Note: the PDK is modified. The flow below ran on IHP SG13G2 with a modified .lib file, in which the cells' delays, pin capacitances and power were randomly rescaled. The results are therefore not those of the original IHP SG13G2. The other PDK files (.lef, .gds, wire RC) are unchanged.

<file path="src/rtl/unified_mem_arbiter.sv">
// Shares one single-ported, variable-latency memory between instruction fetch and data
// access: data wins ties, fetch starvation is bounded, and hung transactions time out.
module unified_mem_arbiter #(
  parameter int unsigned STARVE_LIMIT = 4,
  parameter int unsigned MAX_WAIT     = 255
) (
  input  logic        clk_i,
  input  logic        rst_i,
  input  logic        if_req_i,
  input  logic [31:0] if_addr_i,
  output logic [31:0] if_data_o,
  output logic        if_ack_o,
  input  logic        d_req_i,
  input  logic        d_we_i,
  input  logic [31:0] d_addr_i,
  input  logic [31:0] d_wdata_i,
  output logic [31:0] d_rdata_o,
  output logic        d_ack_o,
  output logic        mem_req_o,
  output logic        mem_we_o,
  output logic [31:0] mem_addr_o,
  output logic [31:0] mem_wdata_o,
  input  logic [31:0] mem_rdata_i,
  input  logic        mem_ack_i,
  output logic        stall_o,
  output logic        err_o
);
  typedef enum logic [1:0] {IDLE, BUSY, RESP} state_t;

  localparam logic [3:0] STARVE_MAX = 4'(STARVE_LIMIT);
  localparam logic [7:0] WAIT_LAST  = 8'(MAX_WAIT - 1);

  state_t      state;
  logic        owner;  // 0 = fetch, 1 = data
  logic [3:0]  starve_cnt;
  logic [7:0]  wait_cnt;
  logic        grant_d;
  logic        grant_if;
  logic        done;
  logic        timeout;
  logic [31:0] resp_data;

  // NOTE: every output of a combinational block gets a default first, so no path can infer a latch.
  always_comb begin
    grant_d  = 1'b0;
    grant_if = 1'b0;
    if (state == IDLE) begin
      if (d_req_i && !(if_req_i && starve_cnt == STARVE_MAX)) grant_d = 1'b1;
      else if (if_req_i)                                       grant_if = 1'b1;
    end
  end

  // A memory ack landing on the final wait cycle is a normal completion, not a timeout.
  assign done      = (state == BUSY) && mem_ack_i;
  assign timeout   = (state == BUSY) && !mem_ack_i && (wait_cnt == WAIT_LAST);
  assign resp_data = (mem_ack_i && !mem_we_o) ? mem_rdata_i : 32'h0;
  assign stall_o   = (if_req_i & ~if_ack_o) | (d_req_i & ~d_ack_o);

  // NOTE: sequential state uses non-blocking assignments so all registers update from pre-edge values.
  always_ff @(posedge clk_i or posedge rst_i) begin
    if (rst_i) begin
      state       <= IDLE;
      owner       <= 1'b0;
      starve_cnt  <= '0;
      wait_cnt    <= '0;
      mem_req_o   <= 1'b0;
      mem_we_o    <= 1'b0;
      mem_addr_o  <= '0;
      mem_wdata_o <= '0;
      if_data_o   <= '0;
      if_ack_o    <= 1'b0;
      d_rdata_o   <= '0;
      d_ack_o     <= 1'b0;
      err_o       <= 1'b0;
    end else begin
      if_ack_o <= 1'b0;
      d_ack_o  <= 1'b0;
      unique case (state)
        IDLE: begin
          if (grant_d || grant_if) begin
            owner       <= grant_d;
            mem_req_o   <= 1'b1;
            mem_we_o    <= grant_d & d_we_i;
            mem_addr_o  <= grant_d ? d_addr_i : if_addr_i;
            mem_wdata_o <= grant_d ? d_wdata_i : 32'h0;
            wait_cnt    <= '0;
            state       <= BUSY;
            if (grant_if)
              starve_cnt <= '0;
            else if (if_req_i && starve_cnt < STARVE_MAX)
              starve_cnt <= starve_cnt + 4'd1;
          end
        end
        BUSY: begin
          if (done || timeout) begin
            mem_req_o <= 1'b0;
            if (owner) begin
              d_rdata_o <= resp_data;
              d_ack_o   <= 1'b1;
            end else begin
              if_data_o <= resp_data;
              if_ack_o  <= 1'b1;
            end
            if (timeout) err_o <= 1'b1;
            state <= RESP;
          end else begin
            wait_cnt <= wait_cnt + 8'd1;
          end
        end
        RESP:    state <= IDLE;
        default: state <= IDLE;
      endcase
    end
  end

endmodule
</file>
<file path="config.mk">
export PLATFORM = ihp-sg13g2
export DESIGN_NAME = unified_mem_arbiter
export DESIGN_NICKNAME = d
export VERILOG_FILES = /design/src/rtl/unified_mem_arbiter.sv
export SDC_FILE = /design/constraint.sdc
export NUM_CORES = 1
export LEC_CHECK = 0
export BUFFER_PORTS_ARGS = -buffer_cell sg13g2_buf_2
export CAP_MARGIN = 20
export CORE_UTILIZATION = 53
export CTS_CLUSTER_DIAMETER = 80
export CTS_CLUSTER_SIZE = 8
export DETAILED_ROUTE_END_ITERATION = 10
export GPL_ROUTABILITY_DRIVEN = 0
export GPL_TIMING_DRIVEN = 0
export LIB_FILES = /design/modified/sg13g2_stdcell_typ_1p20V_25C.lib
export PLACE_DENSITY = 0.87
export SYNTH_ARGS = -nofsm -noshare
export SYNTH_HDL_FRONTEND = slang
export SYNTH_SLANG_ARGS = --single-unit
</file>
<file path="constraint.sdc">
create_clock -name clk_i -period 10 [get_ports clk_i]
set_input_delay 1 -clock clk_i [delete_from_list [all_inputs] [get_ports clk_i]]
set_output_delay 1 -clock clk_i [all_outputs]
set_load 0.01 [all_outputs]
</file>
<file path="ihp-sg13g2_excerpts/config.mk">
# Some lines of ihp-sg13g2/config.mk
# The design's config.mk overrides what is set with ?=.
export DONT_USE_CELLS += \
sg13g2_lgcp_1 \
sg13g2_sighold \
sg13g2_slgcp_1 \
sg13g2_dfrbp_2
export IO_PLACER_V ?= Metal2
export IO_PLACER_H ?= Metal3
export CORE_MARGIN ?= 17.5
export PLACE_DENSITY ?= 0.65
export MIN_ROUTING_LAYER    ?= Metal2
export MAX_ROUTING_LAYER    ?= Metal5
</file>
<file path="ihp-sg13g2_excerpts/tech.lef">
# Some lines of ihp-sg13g2/lef/sg13g2_tech.lef
LAYER Metal1
  TYPE ROUTING ;
  DIRECTION HORIZONTAL ;
  PITCH 0.42 ;
  WIDTH 0.16 ;
END Metal1
LAYER Metal2
  TYPE ROUTING ;
  DIRECTION VERTICAL ;
  PITCH 0.48 ;
  WIDTH 0.20 ;
END Metal2
LAYER Metal3
  TYPE ROUTING ;
  DIRECTION HORIZONTAL ;
  PITCH 0.42 ;
  WIDTH 0.20 ;
END Metal3
LAYER Metal4
  TYPE ROUTING ;
  DIRECTION VERTICAL ;
  PITCH 0.48 ;
  WIDTH 0.20 ;
END Metal4
LAYER Metal5
  TYPE ROUTING ;
  DIRECTION HORIZONTAL ;
  PITCH 0.42 ;
  WIDTH 0.20 ;
END Metal5
# Some lines of ihp-sg13g2/lef/sg13g2_stdcell.lef
SITE CoreSite
  CLASS CORE ;
  SIZE 0.48 BY 3.78 ;
END CoreSite
</file>
<file path="ihp-sg13g2_excerpts/setRC.tcl">
# Some lines of ihp-sg13g2/setRC.tcl
# Resistance in kohm and capacitance in pF, per um of wire. Final timing uses extracted values instead.
set_layer_rc -layer Metal2 -resistance 2.53519E-03 -capacitance 1.69121E-04
set_layer_rc -layer Metal3 -resistance 1.54329E-03 -capacitance 1.82832E-04
set_layer_rc -layer Metal4 -resistance 6.31424E-04 -capacitance 1.66454E-04
set_layer_rc -layer Metal5 -resistance 6.84051E-04 -capacitance 8.57431E-05
set_wire_rc -signal -resistance 2.07259E-03 -capacitance 1.73072E-04
set_wire_rc -clock -resistance 2.48603E-03 -capacitance 1.44812E-04
</file>
<file path="ihp-sg13g2_excerpts/modified/cells.lib">
/* modified .lib (not the original values) */
/* An excerpt, not the whole library; the values are the modified ones that the flow read. Cells:
   for some kinds of gate, the type with the most instances after synthesis of the first run. Some
   cells of the worst setup path after layout of the first run are included. Some of that path's
   arcs have their delay table, with only the index points near the path's slews and loads. Further
   tables are examples, with their first few index points only. Everything else is left out. */
/* /design/modified/sg13g2_stdcell_typ_1p20V_25C.lib (modified) */
library (sg13g2_stdcell_typ_1p20V_25C) {
  delay_model : table_lookup;
  capacitive_load_unit (1,pf);
  leakage_power_unit : "1pW";
  time_unit : "1ns";
  voltage_unit : "1V";
  nom_voltage : 1.2;
  power_lut_template (POWER_7x7ds1) {
    variable_1 : input_transition_time;
    variable_2 : total_output_net_capacitance;
  }
  lu_table_template (TIMING_DELAY_7x7ds1) {
    variable_1 : input_net_transition;
    variable_2 : total_output_net_capacitance;
  }
  power_lut_template (passive_POWER_7x1ds1) {
    variable_1 : input_transition_time;
  }
  cell (sg13g2_a22oi_1) {
    area : 10.8486;
    cell_leakage_power : 88.8736;
    pin (Y) {
      direction : "output";
      function : "!((A1*A2)+(B1*B2))";
      timing () {
        related_pin : "A1";
        timing_sense : negative_unate;
        timing_type : combinational;
        cell_rise (TIMING_DELAY_7x7ds1) {
          index_1 ("0.0186, 0.0966, 0.174");
          index_2 ("0.001, 0.0234");
          values ( \
            "0.0535345, 0.183694", \
            "0.0812077, 0.216667", \
            "0.097664, 0.244113" \
          );
        }
      }
    }
    pin (A1) {
      direction : "input";
      capacitance : 0.00288636;
      rise_capacitance : 0.00286493;
      fall_capacitance : 0.00290778;
    }
    pin (A2) {
      direction : "input";
      capacitance : 0.00287899;
      rise_capacitance : 0.00292677;
      fall_capacitance : 0.00283123;
    }
    pin (B1) {
      direction : "input";
      capacitance : 0.00282522;
      rise_capacitance : 0.0029528;
      fall_capacitance : 0.00269765;
    }
    pin (B2) {
      direction : "input";
      capacitance : 0.00280431;
      rise_capacitance : 0.00286327;
      fall_capacitance : 0.00274536;
    }
  }
  cell (sg13g2_and4_1) {
    area : 14.5152;
    cell_leakage_power : 153.428;
    pin (X) {
      direction : "output";
      function : "(A*B*C*D)";
      timing () {
        related_pin : "A";
        timing_sense : positive_unate;
        timing_type : combinational;
        cell_rise (TIMING_DELAY_7x7ds1) {
          index_1 ("0.0186, 0.0966, 0.174");
          index_2 ("0.001, 0.0234, 0.039");
          values ( \
            "0.119472, 0.206483, 0.254329", \
            "0.151053, 0.238784, 0.286545", \
            "0.176846, 0.26554, 0.313619" \
          );
        }
      }
    }
    pin (A) {
      direction : "input";
      capacitance : 0.00225128;
      rise_capacitance : 0.00223858;
      fall_capacitance : 0.00226398;
    }
    pin (B) {
      direction : "input";
      capacitance : 0.002371;
      rise_capacitance : 0.00240375;
      fall_capacitance : 0.00233824;
    }
    pin (C) {
      direction : "input";
      capacitance : 0.00236663;
      rise_capacitance : 0.00240822;
      fall_capacitance : 0.00232504;
    }
    pin (D) {
      direction : "input";
      capacitance : 0.00237419;
      rise_capacitance : 0.00242475;
      fall_capacitance : 0.00232362;
    }
  }
  cell (sg13g2_buf_1) {
    area : 7.2576;
    cell_leakage_power : 105.904;
    pin (X) {
      direction : "output";
      function : "A";
    }
    pin (A) {
      direction : "input";
      capacitance : 0.00219549;
      rise_capacitance : 0.00222395;
      fall_capacitance : 0.00216703;
    }
  }
  cell (sg13g2_buf_2) {
    area : 9.072;
    pin (X) {
      direction : "output";
      function : "A";
      timing () {
        related_pin : "A";
        timing_sense : positive_unate;
        timing_type : combinational;
        cell_rise (TIMING_DELAY_7x7ds1) {
          index_1 ("0.0186, 0.0966");
          index_2 ("0.001, 0.0468, 0.078");
          values ( \
            "0.0465367, 0.104748, 0.141073", \
            "0.077612, 0.13672, 0.173005" \
          );
        }
      }
    }
    pin (A) {
      direction : "input";
      capacitance : 0.00254068;
      rise_capacitance : 0.00258311;
      fall_capacitance : 0.00249825;
    }
  }
  cell (sg13g2_dfrbpq_1) {
    area : 48.9888;
    cell_leakage_power : 362.466;
    pin (Q) {
      direction : "output";
      function : "IQ";
      timing () {
        related_pin : "CLK";
        timing_sense : non_unate;
        timing_type : rising_edge;
        cell_rise (TIMING_DELAY_7x7ds1) {
          index_1 ("0.0186, 0.0966, 0.174");
          index_2 ("0.001, 0.0234, 0.039");
          values ( \
            "0.156312, 0.221556, 0.264872", \
            "0.193883, 0.259702, 0.303134", \
            "0.219552, 0.28525, 0.328671" \
          );
        }
      }
    }
    pin (CLK) {
      direction : "input";
      capacitance : 0.00321283;
      rise_capacitance : 0.00344445;
      fall_capacitance : 0.00294261;
      internal_power () {
        rise_power (passive_POWER_7x1ds1) {
          index_1 ("0.0186, 0.0966");
          values ( \
            "0.0129248, 0.0124728" \
          );
        }
      }
    }
    pin (D) {
      direction : "input";
      capacitance : 0.00164676;
      rise_capacitance : 0.00163505;
      fall_capacitance : 0.00165848;
    }
    pin (RESET_B) {
      direction : "input";
      capacitance : 0.00590053;
      rise_capacitance : 0.00591204;
      fall_capacitance : 0.00589092;
    }
    ff (IQ,IQN) {
      clear : "RESET_B'";
      clocked_on : "CLK";
      next_state : "D";
    }
  }
  cell (sg13g2_inv_1) {
    area : 5.4432;
    cell_leakage_power : 54.8128;
    pin (Y) {
      direction : "output";
      function : "!(A)";
      timing () {
        related_pin : "A";
        timing_sense : negative_unate;
        timing_type : combinational;
        cell_fall (TIMING_DELAY_7x7ds1) {
          index_1 ("0.0186, 0.0966, 0.174");
          index_2 ("0.001, 0.0234");
          values ( \
            "0.0198838, 0.0721482", \
            "0.0396842, 0.11785", \
            "0.0504068, 0.151895" \
          );
        }
      }
    }
    pin (A) {
      direction : "input";
      capacitance : 0.00240866;
      rise_capacitance : 0.00245213;
      fall_capacitance : 0.0023652;
    }
  }
  cell (sg13g2_nand2_1) {
    area : 7.2576;
    cell_leakage_power : 95.8698;
    pin (Y) {
      direction : "output";
      function : "!(A*B)";
      timing () {
        related_pin : "A";
        timing_sense : negative_unate;
        timing_type : combinational;
        cell_rise (TIMING_DELAY_7x7ds1) {
          index_1 ("0.0186, 0.0966");
          index_2 ("0.001, 0.0234, 0.039");
          values ( \
            "0.0147667, 0.0564592, 0.0845624", \
            "0.0284086, 0.0841834, 0.113289" \
          );
        }
      }
      internal_power () {
        related_pin : "B";
        rise_power (POWER_7x7ds1) {
          index_1 ("0.0186, 0.0966");
          index_2 ("0.001, 0.0234, 0.039");
          values ( \
            "0.00274295, 0.00295042, 0.00291571", \
            "0.00252844, 0.002759, 0.00276631" \
          );
        }
      }
    }
    pin (A) {
      direction : "input";
      capacitance : 0.00242418;
      rise_capacitance : 0.00245922;
      fall_capacitance : 0.00238914;
    }
    pin (B) {
      direction : "input";
      capacitance : 0.00250162;
      rise_capacitance : 0.00260067;
      fall_capacitance : 0.00240257;
    }
  }
  cell (sg13g2_nor2_1) {
    area : 7.2576;
    cell_leakage_power : 97.0205;
    pin (Y) {
      direction : "output";
      function : "!(A+B)";
      timing () {
        related_pin : "A";
        timing_sense : negative_unate;
        timing_type : combinational;
        cell_rise (TIMING_DELAY_7x7ds1) {
          index_1 ("0.0186, 0.0966");
          index_2 ("0.001, 0.0234, 0.039");
          values ( \
            "0.0276856, 0.114125, 0.173379", \
            "0.043303, 0.134666, 0.19412" \
          );
        }
      }
    }
    pin (A) {
      direction : "input";
      capacitance : 0.00270621;
      rise_capacitance : 0.00268084;
      fall_capacitance : 0.00273157;
    }
    pin (B) {
      direction : "input";
      capacitance : 0.00259796;
      rise_capacitance : 0.00266357;
      fall_capacitance : 0.00253235;
    }
  }
  cell (sg13g2_o21ai_1) {
    area : 9.072;
    cell_leakage_power : 165.898;
    pin (Y) {
      direction : "output";
      function : "!((A1+A2)*B1)";
      timing () {
        related_pin : "A1";
        timing_sense : negative_unate;
        timing_type : combinational;
        cell_rise (TIMING_DELAY_7x7ds1) {
          index_1 ("0.0186, 0.0966, 0.174");
          index_2 ("0.001, 0.0234");
          values ( \
            "0.05481, 0.183374", \
            "0.0781856, 0.209946", \
            "0.0933849, 0.232687" \
          );
        }
      }
      internal_power () {
        related_pin : "B1";
        rise_power (POWER_7x7ds1) {
          index_1 ("0.0186, 0.0966");
          index_2 ("0.001, 0.0234");
          values ( \
            "0.00138091, 0.00179967", \
            "0.00125586, 0.00160722" \
          );
        }
      }
    }
    pin (A1) {
      direction : "input";
      capacitance : 0.00394471;
      rise_capacitance : 0.00405309;
      fall_capacitance : 0.00383634;
    }
    pin (A2) {
      direction : "input";
      capacitance : 0.0039085;
      rise_capacitance : 0.00412722;
      fall_capacitance : 0.00368978;
    }
    pin (B1) {
      direction : "input";
      capacitance : 0.00375527;
      rise_capacitance : 0.00386056;
      fall_capacitance : 0.00364998;
    }
  }
  cell (sg13g2_or4_1) {
    area : 14.5152;
    cell_leakage_power : 139.002;
    pin (X) {
      direction : "output";
      function : "(A+B+C+D)";
      timing () {
        related_pin : "A";
        timing_sense : positive_unate;
        timing_type : combinational;
        cell_rise (TIMING_DELAY_7x7ds1) {
          index_1 ("0.0186, 0.0966, 0.174");
          index_2 ("0.001, 0.0234");
          values ( \
            "0.0628215, 0.127588", \
            "0.102886, 0.16751", \
            "0.130571, 0.196343" \
          );
        }
      }
    }
    pin (A) {
      direction : "input";
      capacitance : 0.00256197;
      rise_capacitance : 0.00257501;
      fall_capacitance : 0.00254893;
    }
    pin (B) {
      direction : "input";
      capacitance : 0.00247218;
      rise_capacitance : 0.00250693;
      fall_capacitance : 0.00243744;
    }
    pin (C) {
      direction : "input";
      capacitance : 0.00243975;
      rise_capacitance : 0.00249022;
      fall_capacitance : 0.00238929;
    }
    pin (D) {
      direction : "input";
      capacitance : 0.00235847;
      rise_capacitance : 0.0024617;
      fall_capacitance : 0.00225523;
    }
  }
}
</file>
The following results are with the modified .lib, not the original.
# Cells and area after synthesis of the first run, for the excerpt's cell types
# synth_cells_by_type
lib_cell,n,area_um2
dfrbpq_1,148,7250.3
o21ai_1,110,997.9
nand2_1,105,762.0
inv_1,76,413.7
a22oi_1,66,716.0
buf_1,28,203.2
nor2_1,9,65.3
buf_2,6,54.4
or4_1,2,29.0
and4_1,1,14.5
other types (16),51,582.4
all cells,602,11088.9

# Cell delays on the worst setup path of the routed design of the first run
# Loads are pin plus wire capacitance. Wire resistance can move a delay away from a plain table lookup.
# layout_path_start
path_kind,input port to output port
port_arrival_ns,1.0000
# layout_arcs
lib_cell,arc,edge_in_out,input_wire_delay_ns,input_slew_ns,fanout,load_pF,cell_delay_ns,t_out_ns
buf_2,A to X,rise to rise,0.0002,0.0005,4,0.0164,0.0587,1.0589
inv_1,A to Y,rise to fall,0.0002,0.0356,4,0.0174,0.0665,1.1257
o21ai_1,A1 to Y,fall to rise,0.0002,0.0615,1,0.0052,0.0922,1.2181
buf_2,A to X,rise to rise,0.0000,0.0734,1,0.0169,0.0886,1.3067
# layout_path_end
t_arrival_ns,1.3072
t_required_ns,9.0000
path_slack_ns,7.6928

The following results are with the modified .lib, not the original.
==> flow_metrics.py, run 1 <==
metrics = {
    "critical_path": {
        "worstSetupPathType": "primary input to output port",
        "startpoint_type": "primary input",
        "path_max_fanout": 4,
        "cp_data_required_time_ns": 9.00,
        "cp.arrival_ns": 1.31,
        "end_kind": "output port",
    },
    "place": {
        "dp.cells": 926,
        "dp_hpwl_mm": 23.6,
        "io_buffers": 267,
        "place_ws_ns": 7.70,
    },
    "drt": {
        "first_pass_iters": 5,
        "avgRoutedWirePerCell_um": 32.2,
        "vias": 6045,
        "drt_iter0_drc": 490,
        "routed_wl_mm": 31.8,
        "viasPerCell": 6.12,
        "ant_nets": 0,
        "drc": 0,
    },
    "timing": {
        "hold_viol_final": 0,
        "drv_fanout": 1,
        "rsz0062_at_grt": "no",
        "slew_viol_final": 0,
        "final.setup_skew_ns": 0.00819,
        "setup_tns_ns": 0,
        "max-slew-margin-rel_pct": 91.1,
        "fmax_mhz": 433,
        "final-setup-viol-count": 0,
        "setup_slack_ns": 7.69,
        "worst_pin_slew_ns": 0.222,
        "min_period_over_period_pct": 23.1,
        "period_needed_ns": 2.31,
    },
    "cells_and_area": {
        "final_cell_count_no_fill": 987,
        "n_antenna_cell": 0,
        "layout_commonest_cell": "buf_2",
        "final_cell_mix": "buf_2 (273), dfrbpq_1 (148), o21ai_1 (110)",
        "drive_above_1_share_pct": 35.0,
        "area_growth_pct": 40.7,
        "utilization_pct": 77.5,
        "nNetsFinal": 1111,
    },
    "run_status": {
        "status": "finished, violations left",
        "violations": "fanout limit",
    },
    "synthesis": {
        "seq_area_frac_synth_pct": 65.4,
        "syn_area_mm2": 0.0111,
        "syn_inst": 602,
        "yosysUniqueCellTypes": 26,
        "syn-num-nets": 736,
        "synth_top_area_share_pct": 65.4,
        "ys.warnings.count": 1,
        "ys_ff_latch": 148,
        "synth_largest_area_cell": "dfrbpq_1",
        "yosys-top-cells-area": "dfrbpq_1 (65%), o21ai_1 (9.0%), nand2_1 (6.9%)",
        "postSynthAreaPerCell_um2": 18.4,
    },
    "cts": {
        "cts_tree": "built",
        "clockBufferDepth": 3,
        "cts_hold_buf": 0,
        "cts.sinks": 148,
        "cts_max_level": 5,
        "cts_buffers": 49,
        "insertion_delay_ns": 0.29,
        "cts.repair.resized": 0,
        "clk_pin_slew_ns": 0.02,
        "cts_setup_buffers": 0,
        "cts-root-buf": "buf_8",
    },
    "pwr": {
        "powerDensity_mw_per_mm2": 183,
        "p_leak_nw": 457,
        "total_power_mw": 2.85,
        "peakVddDrop_v": 0.00276,
    },
    "floorplan": {
        "initial_core_util_pct": 55.1,
        "core_mm2": 0.0201,
        "taps": 0,
        "io_pins": 268,
        "die_h_um": 180,
        "design.die.area_mm2": 0.0323,
        "num_rows": 37,
        "dieWidth_um": 180,
    },
    "global_route": {
        "grtUsageTotal_pct": 13.0,
        "grt_first_pass_wirelength_mm": 46.6,
        "grt_pass1_vias": 6103,
        "antenna_found_initial": 0,
        "gr-total-overflow": 0,
        "grt_max_degree": 17,
    },
    "run": {
        "timing.max_cap.violations": 0,
    },
    "min_path": {
        "worstHoldPathType": "flop to flop",
    },
}
[metal layers]
| layer | routed length [um] | GRT usage, % | share of wire (%) | vias to the layer above |
|---|---|---|---|---|
| Metal5 | 62 | 0 | 0.20 | - |
| Metal4 | 1400 | 0.336 | 4.4 | 5 |
| Metal3 | 14200 | 19.9 | 45 | 240 |
| Metal2 | 16000 | 33.3 | 51 | 2887 |
| Metal1 | - | - | - | 2913 |
[synthesized netlist by cell type]
master,n
a21o_1,7
a21oi_1,7
a22oi_1,66
and2_1,1
and3_1,1
and4_1,1
buf_1,28
buf_2,6
buf_4,8
buf_8,1
dfrbpq_1,148
inv_1,76
inv_8,1
nand2_1,105
nand2b_1,3
nand3_1,5
nand3b_1,3
nand4_1,2
nor2_1,9
nor2_2,1
nor2b_1,1
nor3_1,4
nor4_1,4
o21ai_1,110
or2_1,2
or4_1,2
[kinds of logic (layout without fill, tap and decap cells)]
| family | Yosys count | in the layout | share of synthesized area, % |
|---|---|---|---|
| simple gates | 144 | 144 | 10.3 |
| buf+inv | 120 | 505 | 7.48 |
| compound gates | 190 | 190 | 16.8 |
| flops | 148 | 148 | 65.4 |
[through the flow]
step           hold WS, ns  instance area (um2)
6_report             0.256                15600
5_1_grt              0.261                15600
4_1_cts              0.258                15600
3_5_place_dp         0.252                13900
3_3_place_gp         0.250                13500
2_1_floorplan        0.252                11100
[worst paths after layout]
kind | startpoint | end | depth (start not counted) | slack (ns)
setup / recovery | d_req_i | stall_o | 4 | 7.69
hold / removal | d_rdata_o[28]$_DFFE_PP0P_ | d_rdata_o[28]$_DFFE_PP0P_ | 2 | 0.26
setup reg to reg | wait_cnt[4]$_DFFE_PP0P_ | d_rdata_o[0]$_DFFE_PP0P_ | 9 | 8.74
hold reg to reg | d_rdata_o[28]$_DFFE_PP0P_ | d_rdata_o[28]$_DFFE_PP0P_ | 2 | 0.26
max in group asynchronous | rst_i | mem_wdata_o[20]$_DFFE_PP0P_ | 6 | 8.16
min in group asynchronous | rst_i | wait_cnt[7]$_DFFE_PP0P_ | 3 | 1.15
[state kept, by name (all words and copies together) (netlist names), 2 cells and up]
name,flops
starve_cnt,4
state,2
mem_addr_o,32
if_data_o,32
wait_cnt,8
mem_wdata_o,32
d_rdata_o,32
[power by group]
part | internal, mW | switching [mW]
clock | 0.583 | 0.218
combinational | 0.267 | 0.371
sequential | 1.33 | 0.0830
[critical path: stages]
cell and delay [ns]:
buf_2 0.06, inv_1 0.07, o21ai_1 0.09, buf_2 0.09
[layout make-up]
| type | instances | area, um2 |
|---|---|---|
| sequential | 148 | 7250 |
| fill | 783 | 4530 |
| multi-input combinational | 334 | 3010 |
| timing repair buffer | 324 | 2840 |
| clock buffer | 61 | 1680 |
| inverter | 77 | 432 |
| buffer | 43 | 397 |
Power figures use the tool's default switching activity.
==> inputs of run 2 (changes only) <==
CORE_UTILIZATION = 44   (was 53)
PLACE_DENSITY = 0.77   (was 0.87)
clock period = 2 ns   (was 10 ns; I/O delays follow)
The following results are with the modified .lib, not the original.
==> run 2 against run 1 <==
The run still ends with fanout limit unresolved. Design area about the same. Utilization shrank 14 points. Largest power group unchanged. Non-clock buffer count is 1 higher. Sequential power grew to 5.0 times the previous value.
==> flow_metrics.py, run 2 (synthesis results as in run 1) <==
metrics = {
    "run_status": {
        "status": "finished, violations left",
        "violations": "fanout limit",
    },
    "drt": {
        "drt_iter0_drc": 248,
        "first_pass_iters": 4,
        "avgRoutedWirePerCell_um": 30.5,
        "viasPerCell": 5.76,
        "ant_nets": 0,
        "vias": 5687,
        "drc": 0,
        "routed_wl_mm": 30.2,
    },
    "timing": {
        "slew_viol_final": 0,
        "worst_pin_slew_ns": 0.230,
        "fmax_mhz": 816,
        "hold_ws_ns": 0.0571,
        "final-setup-viol-count": 0,
        "period_needed_ns": 1.23,
        "rsz0062_at_grt": "no",
        "max-slew-margin-rel_pct": 90.8,
        "setup_slack_ns": 0.774,
        "min_period_over_period_pct": 61.3,
        "drv_fanout": 1,
        "final.setup_skew_ns": 0.00575,
        "hold_viol_final": 0,
    },
    "floorplan": {
        "die_h_um": 194,
        "design.die.area_mm2": 0.0375,
        "initial_core_util_pct": 45.2,
        "core_mm2": 0.0245,
        "dieWidth_um": 194,
        "taps": 0,
        "io_pins": 268,
        "num_rows": 41,
    },
    "pwr": {
        "total_power_mw": 14.2,
        "switching_power_mw": 3.28,
        "p_sw_share_pct": 23.2,
        "internal_power_mw": 10.9,
        "peakVddDrop_v": 0.0164,
        "p_clk_share_pct": 28.3,
        "p_leak_nw": 789,
        "powerDensity_mw_per_mm2": 907,
        "combPwrFrac_pct": 22.1,
        "p_seq_share_pct": 49.6,
    },
    "place": {
        "dp_hpwl_mm": 23.4,
        "io_buffers": 267,
        "dp.cells": 927,
        "place_ws_ns": 0.738,
    },
    "cts": {
        "clk_pin_slew_ns": 0.02,
        "clockBufferDepth": 3,
        "cts_setup_buffers": 0,
        "cts.sinks": 148,
        "cts_hold_buf": 0,
        "cts-root-buf": "buf_8",
        "cts_max_level": 5,
        "cts_buffers": 49,
        "insertion_delay_ns": 0.29,
        "cts_tree": "built",
        "cts.repair.resized": 0,
    },
    "cells_and_area": {
        "nNetsFinal": 1112,
        "layout_commonest_cell": "buf_2",
        "area_growth_pct": 40.8,
        "drive_above_1_share_pct": 35.0,
        "final_cell_mix": "buf_2 (273), dfrbpq_1 (148), o21ai_1 (110)",
        "n_antenna_cell": 0,
        "final_cell_count_no_fill": 988,
    },
    "critical_path": {
        "cp.arrival_ns": 1.39,
        "startpoint_type": "flop",
        "path_max_fanout": 8,
        "worstSetupPathType": "flop to flop",
        "end_kind": "flop",
        "reg2reg_depth": 9,
        "cp_data_required_time_ns": 2.16,
    },
    "global_route": {
        "antenna_found_initial": 0,
        "grtUsageTotal_pct": 10.5,
        "grt_pass1_vias": 6076,
        "gr-total-overflow": 0,
        "grt_first_pass_wirelength_mm": 44.3,
        "grt_max_degree": 17,
    },
    "run": {
        "timing.max_cap.violations": 0,
    },
    "min_path": {
        "worstHoldPathType": "primary input to flop",
        "hold_depth": 3,
    },
}
-- run 2: final timing paths --
kind | startpoint | endpoint | slack [ns]
setup reg to reg | wait_cnt[4]$_DFFE_PP0P_ | d_rdata_o[0]$_DFFE_PP0P_ | 0.77
setup / recovery | wait_cnt[4]$_DFFE_PP0P_ | d_rdata_o[0]$_DFFE_PP0P_ | 0.77
hold reg to reg | if_data_o[19]$_DFFE_PP0P_ | if_data_o[19]$_DFFE_PP0P_ | 0.26
max in group asynchronous | rst_i | d_rdata_o[17]$_DFFE_PP0P_ | 1.03
hold / removal | mem_rdata_i[18] | if_data_o[18]$_DFFE_PP0P_ | 0.06
min in group asynchronous | rst_i | mem_wdata_o[8]$_DFFE_PP0P_ | 0.41
-- run 2: power by group through the flow --
stage / clock, mW / sequential (mW) / combinational [mW]
after global placement: 0 / 7.01 / 2.91
after CTS: 4.02 / 7.02 / 3.13
after global routing: 4.18 / 7.10 / 3.41
after floorplan: 0 / 7.21 / 1.25
final: 4.01 / 7.02 / 3.13
after detailed placement: 0 / 7.02 / 3.11
-- run 2: through the flow --
| step | setup TNS (ns) | area (um2) | util, % |
|---|---|---|---|
| 2_1_floorplan | 0 | 11100 | - |
| 3_3_place_gp | -59.23 | 13500 | 55.1 |
| 3_5_place_dp | 0 | 13900 | 56.8 |
| 4_1_cts | 0 | 15600 | 63.6 |
| 5_1_grt | 0 | 15600 | 63.6 |
| 6_report | 0 | 15600 | 63.6 |
-- run 2: worst max-delay path, cell delays in order (launching register included) --
cell	delay [ns]
dfrbpq_1	0.21
nand3_1	0.11
or4_1	0.20
buf_4	0.08
a21o_1	0.11
buf_2	0.09
buf_4	0.07
buf_1	0.13
nand2_1	0.05
o21ai_1	0.04
-- run 2: final cells by class --
class | count | area (um2)
buffer | 43 | 397
clock buffer | 61 | 1680
fill | 1201 | 8930
inverter | 77 | 434
multi-input combinational | 334 | 3010
sequential | 148 | 7250
timing repair buffer | 325 | 2840
-- run 2: metal layers --
layer	up-vias	wire length (um)	track usage, %
Metal3	84	14800	17.9
Metal4	0	399	0.0237
Metal5	-	0	0
Metal2	2689	15000	24.7
Metal1	2914	-	-
==> inputs of run 3 (changes only) <==
clock period = 1 ns   (was 2 ns; I/O delays follow)
The following results are with the modified .lib, not the original.
==> run 3 against run 2 <==
The flow finishes with violations (fanout limit, setup timing). Clock skew rose by 0.013 ns. Clock power is 100% higher. Clock-buffer cell count stayed put. Sequential share of layout area down 8.2 points. Largest power group unchanged.
==> flow_metrics.py, run 3 (synthesis results as in run 1) <==
metrics = {
    "global_route": {
        "grt_busiest_layer": "Metal2",
        "grtUsageTotal_pct": 13.6,
        "gr-total-overflow": 0,
        "grt_max_degree": 17,
        "grt_use_metal2_pct": 35.5,
        "grt_first_pass_wirelength_mm": 56.2,
        "use_metal3_pct": 19.4,
        "antenna_found_initial": 0,
        "grt_pass1_vias": 6864,
        "globalRoutemetal4Util_pct": 1.28,
    },
    "cells_and_area": {
        "nNetsFinal": 1271,
        "final_cell_mix": "buf_2 (284), dfrbpq_1 (136), dlygate4sd3_1 (128)",
        "n_antenna_cell": 0,
        "fillers": 857,
        "layout_commonest_cell": "buf_2",
        "drive_above_1_share_pct": 40.4,
        "utilization_pct": 77.5,
        "area_growth_pct": 71.6,
        "design_area_mm2": 0.0190,
    },
    "critical_path": {
        "end_kind": "flop",
        "cp_data_required_time_ns": 1.17,
        "worstSetupPathType": "primary input to flop",
        "crit_top_cell": "buf_2",
        "cp.arrival_ns": 1.29,
        "critical-path-top-delay-family": "buffers and inverters",
        "critPathSlowestCell": "dlygate4sd3_1",
        "max_stage_delay_ns": 0.31,
        "cp_cell_sequence": "dlygate4sd3_1 -> buf_2 -> inv_1 -> nor4_1 -> buf_2 -> buf_1 -> buf_2 -> a22oi_1 -> inv_1",
        "path_max_fanout": 8,
        "crit_buf_inv": 7,
        "startpoint_type": "primary input",
    },
    "floorplan": {
        "initial_core_util_pct": 45.2,
        "io_pins": 268,
        "taps": 0,
        "die_h_um": 194,
        "dieWidth_um": 194,
        "num_rows": 41,
        "design.die.area_mm2": 0.0375,
        "core_mm2": 0.0245,
    },
    "cts": {
        "cts_tree": "built",
        "clockBufferDepth": 3,
        "cts_buffers": 49,
        "cts-root-buf": "buf_8",
        "cts.sinks": 148,
        "insertion_delay_ns": 0.30,
        "clk_pin_slew_ns": 0.02,
        "cts_max_level": 5,
    },
    "place": {
        "place_area_mm2": 0.0139,
        "io_buffers": 267,
        "dp_hpwl_mm": 23.5,
    },
    "timing": {
        "rsz0062_at_grt": "yes",
        "period_needed_ns": 1.12,
        "fmax_mhz": 890,
        "worst_pin_slew_ns": 0.245,
        "hold_viol_final": 0,
        "setup_tns_ns": -3.85,
        "drv_fanout": 1,
        "slew_viol_final": 0,
        "max-slew-margin-rel_pct": 90.2,
        "min_period_over_period_pct": 112,
        "setup_slack_ns": -0.124,
        "final.setup_skew_ns": 0.0189,
        "final-setup-viol-count": 93,
    },
    "drt": {
        "drc": 0,
        "first_pass_iters": 5,
        "ant_nets": 0,
        "avgRoutedWirePerCell_um": 34.9,
        "viasPerCell": 6.19,
        "vias": 7097,
        "routed_wl_mm": 40.1,
        "drt_iter0_drc": 572,
    },
    "pwr": {
        "powerDensity_mw_per_mm2": 1620,
        "p_leak_nw": 620,
        "peakVddDrop_v": 0.0270,
    },
    "run_status": {
        "violations": "fanout limit, setup timing",
        "status": "finished, violations left",
    },
    "min_path": {
        "worstHoldPathType": "primary input to flop",
    },
    "run": {
        "timing.max_cap.violations": 0,
    },
}
-- run 3: cell type report --
type	count	area [um2]	share of cell area, %
sequential	148	7270	38.2
timing repair buffer	485	5730	30.1
inverter	77	464	2.44
clock buffer	61	1680	8.82
buffer	42	648	3.40
multi-input combinational	334	3230	17.0
-- run 3: worst paths after layout --
kind / from / end / slack [ns] / cells past startpoint
max: d_req_i / mem_wdata_o[28]$_DFFE_PP0P_ / -0.12 / 9
min: if_addr_i[9] / mem_addr_o[9]$_DFFE_PP0P_ / 0.005 / 3
max reg2reg: wait_cnt[7]$_DFFE_PP0P_ / if_data_o[18]$_DFFE_PP0P_ / -0.08 / 9
min reg2reg: d_rdata_o[2]$_DFFE_PP0P_ / d_rdata_o[2]$_DFFE_PP0P_ / 0.26 / 2
max in group asynchronous: rst_i / d_rdata_o[21]$_DFFE_PP0P_ / 0.17 / 6
min in group asynchronous: rst_i / wait_cnt[5]$_DFFE_PP0P_ / 0.32 / 4
-- run 3: worst register-to-register path: cells and delay by family, from the launching register on --
| family | cells | stage delay [ns] |
|---|---|---|
| flip-flops | 1 | 0.19 |
| AO/OA/AOI/OAI | 2 | 0.18 |
| buffers and inverters | 4 | 0.29 |
| AND/OR/NAND/NOR | 3 | 0.29 |
-- run 3: per-stage QoR --
step | total power, mW | std cells | hold slack (ns) | setup WS, ns
CTS | 29.4 | 1136 | 0.000920 | -0.0492
global placement | 19.8 | 869 | 0.249 | -0.0522
finish | 30.7 | 1147 | 0.00511 | -0.124
global route | 31.7 | 1147 | -0.0000552 | -0.128
detailed placement | 20.3 | 927 | 0.253 | -0.215
floorplan | 16.9 | 602 | 0.193 | 0.0423
-- run 3: metal layers --
layer   up-vias  routed length, um
Metal4       14               3180
Metal1     3238                  -
Metal5        -                121
Metal2     3416              20400
Metal3      429              16400
-- run 3: repair_timing --
item                                   in CTS  in global routing
gates cloned                                0                  0
setup endpoints to repair                  98                129
endpoints found under the hold margin     130                  0
pin swaps                                   7                 18
resized for setup                          95                 80
hold buffers                              128                  0
setup buffers                              21                 12
-- run 3: power by group --
part	switching, mW	internal [mW]	total [mW]
clock network	2.25	5.84	8.09
registers	0.989	13.3	14.3
logic	4.27	4.10	8.38
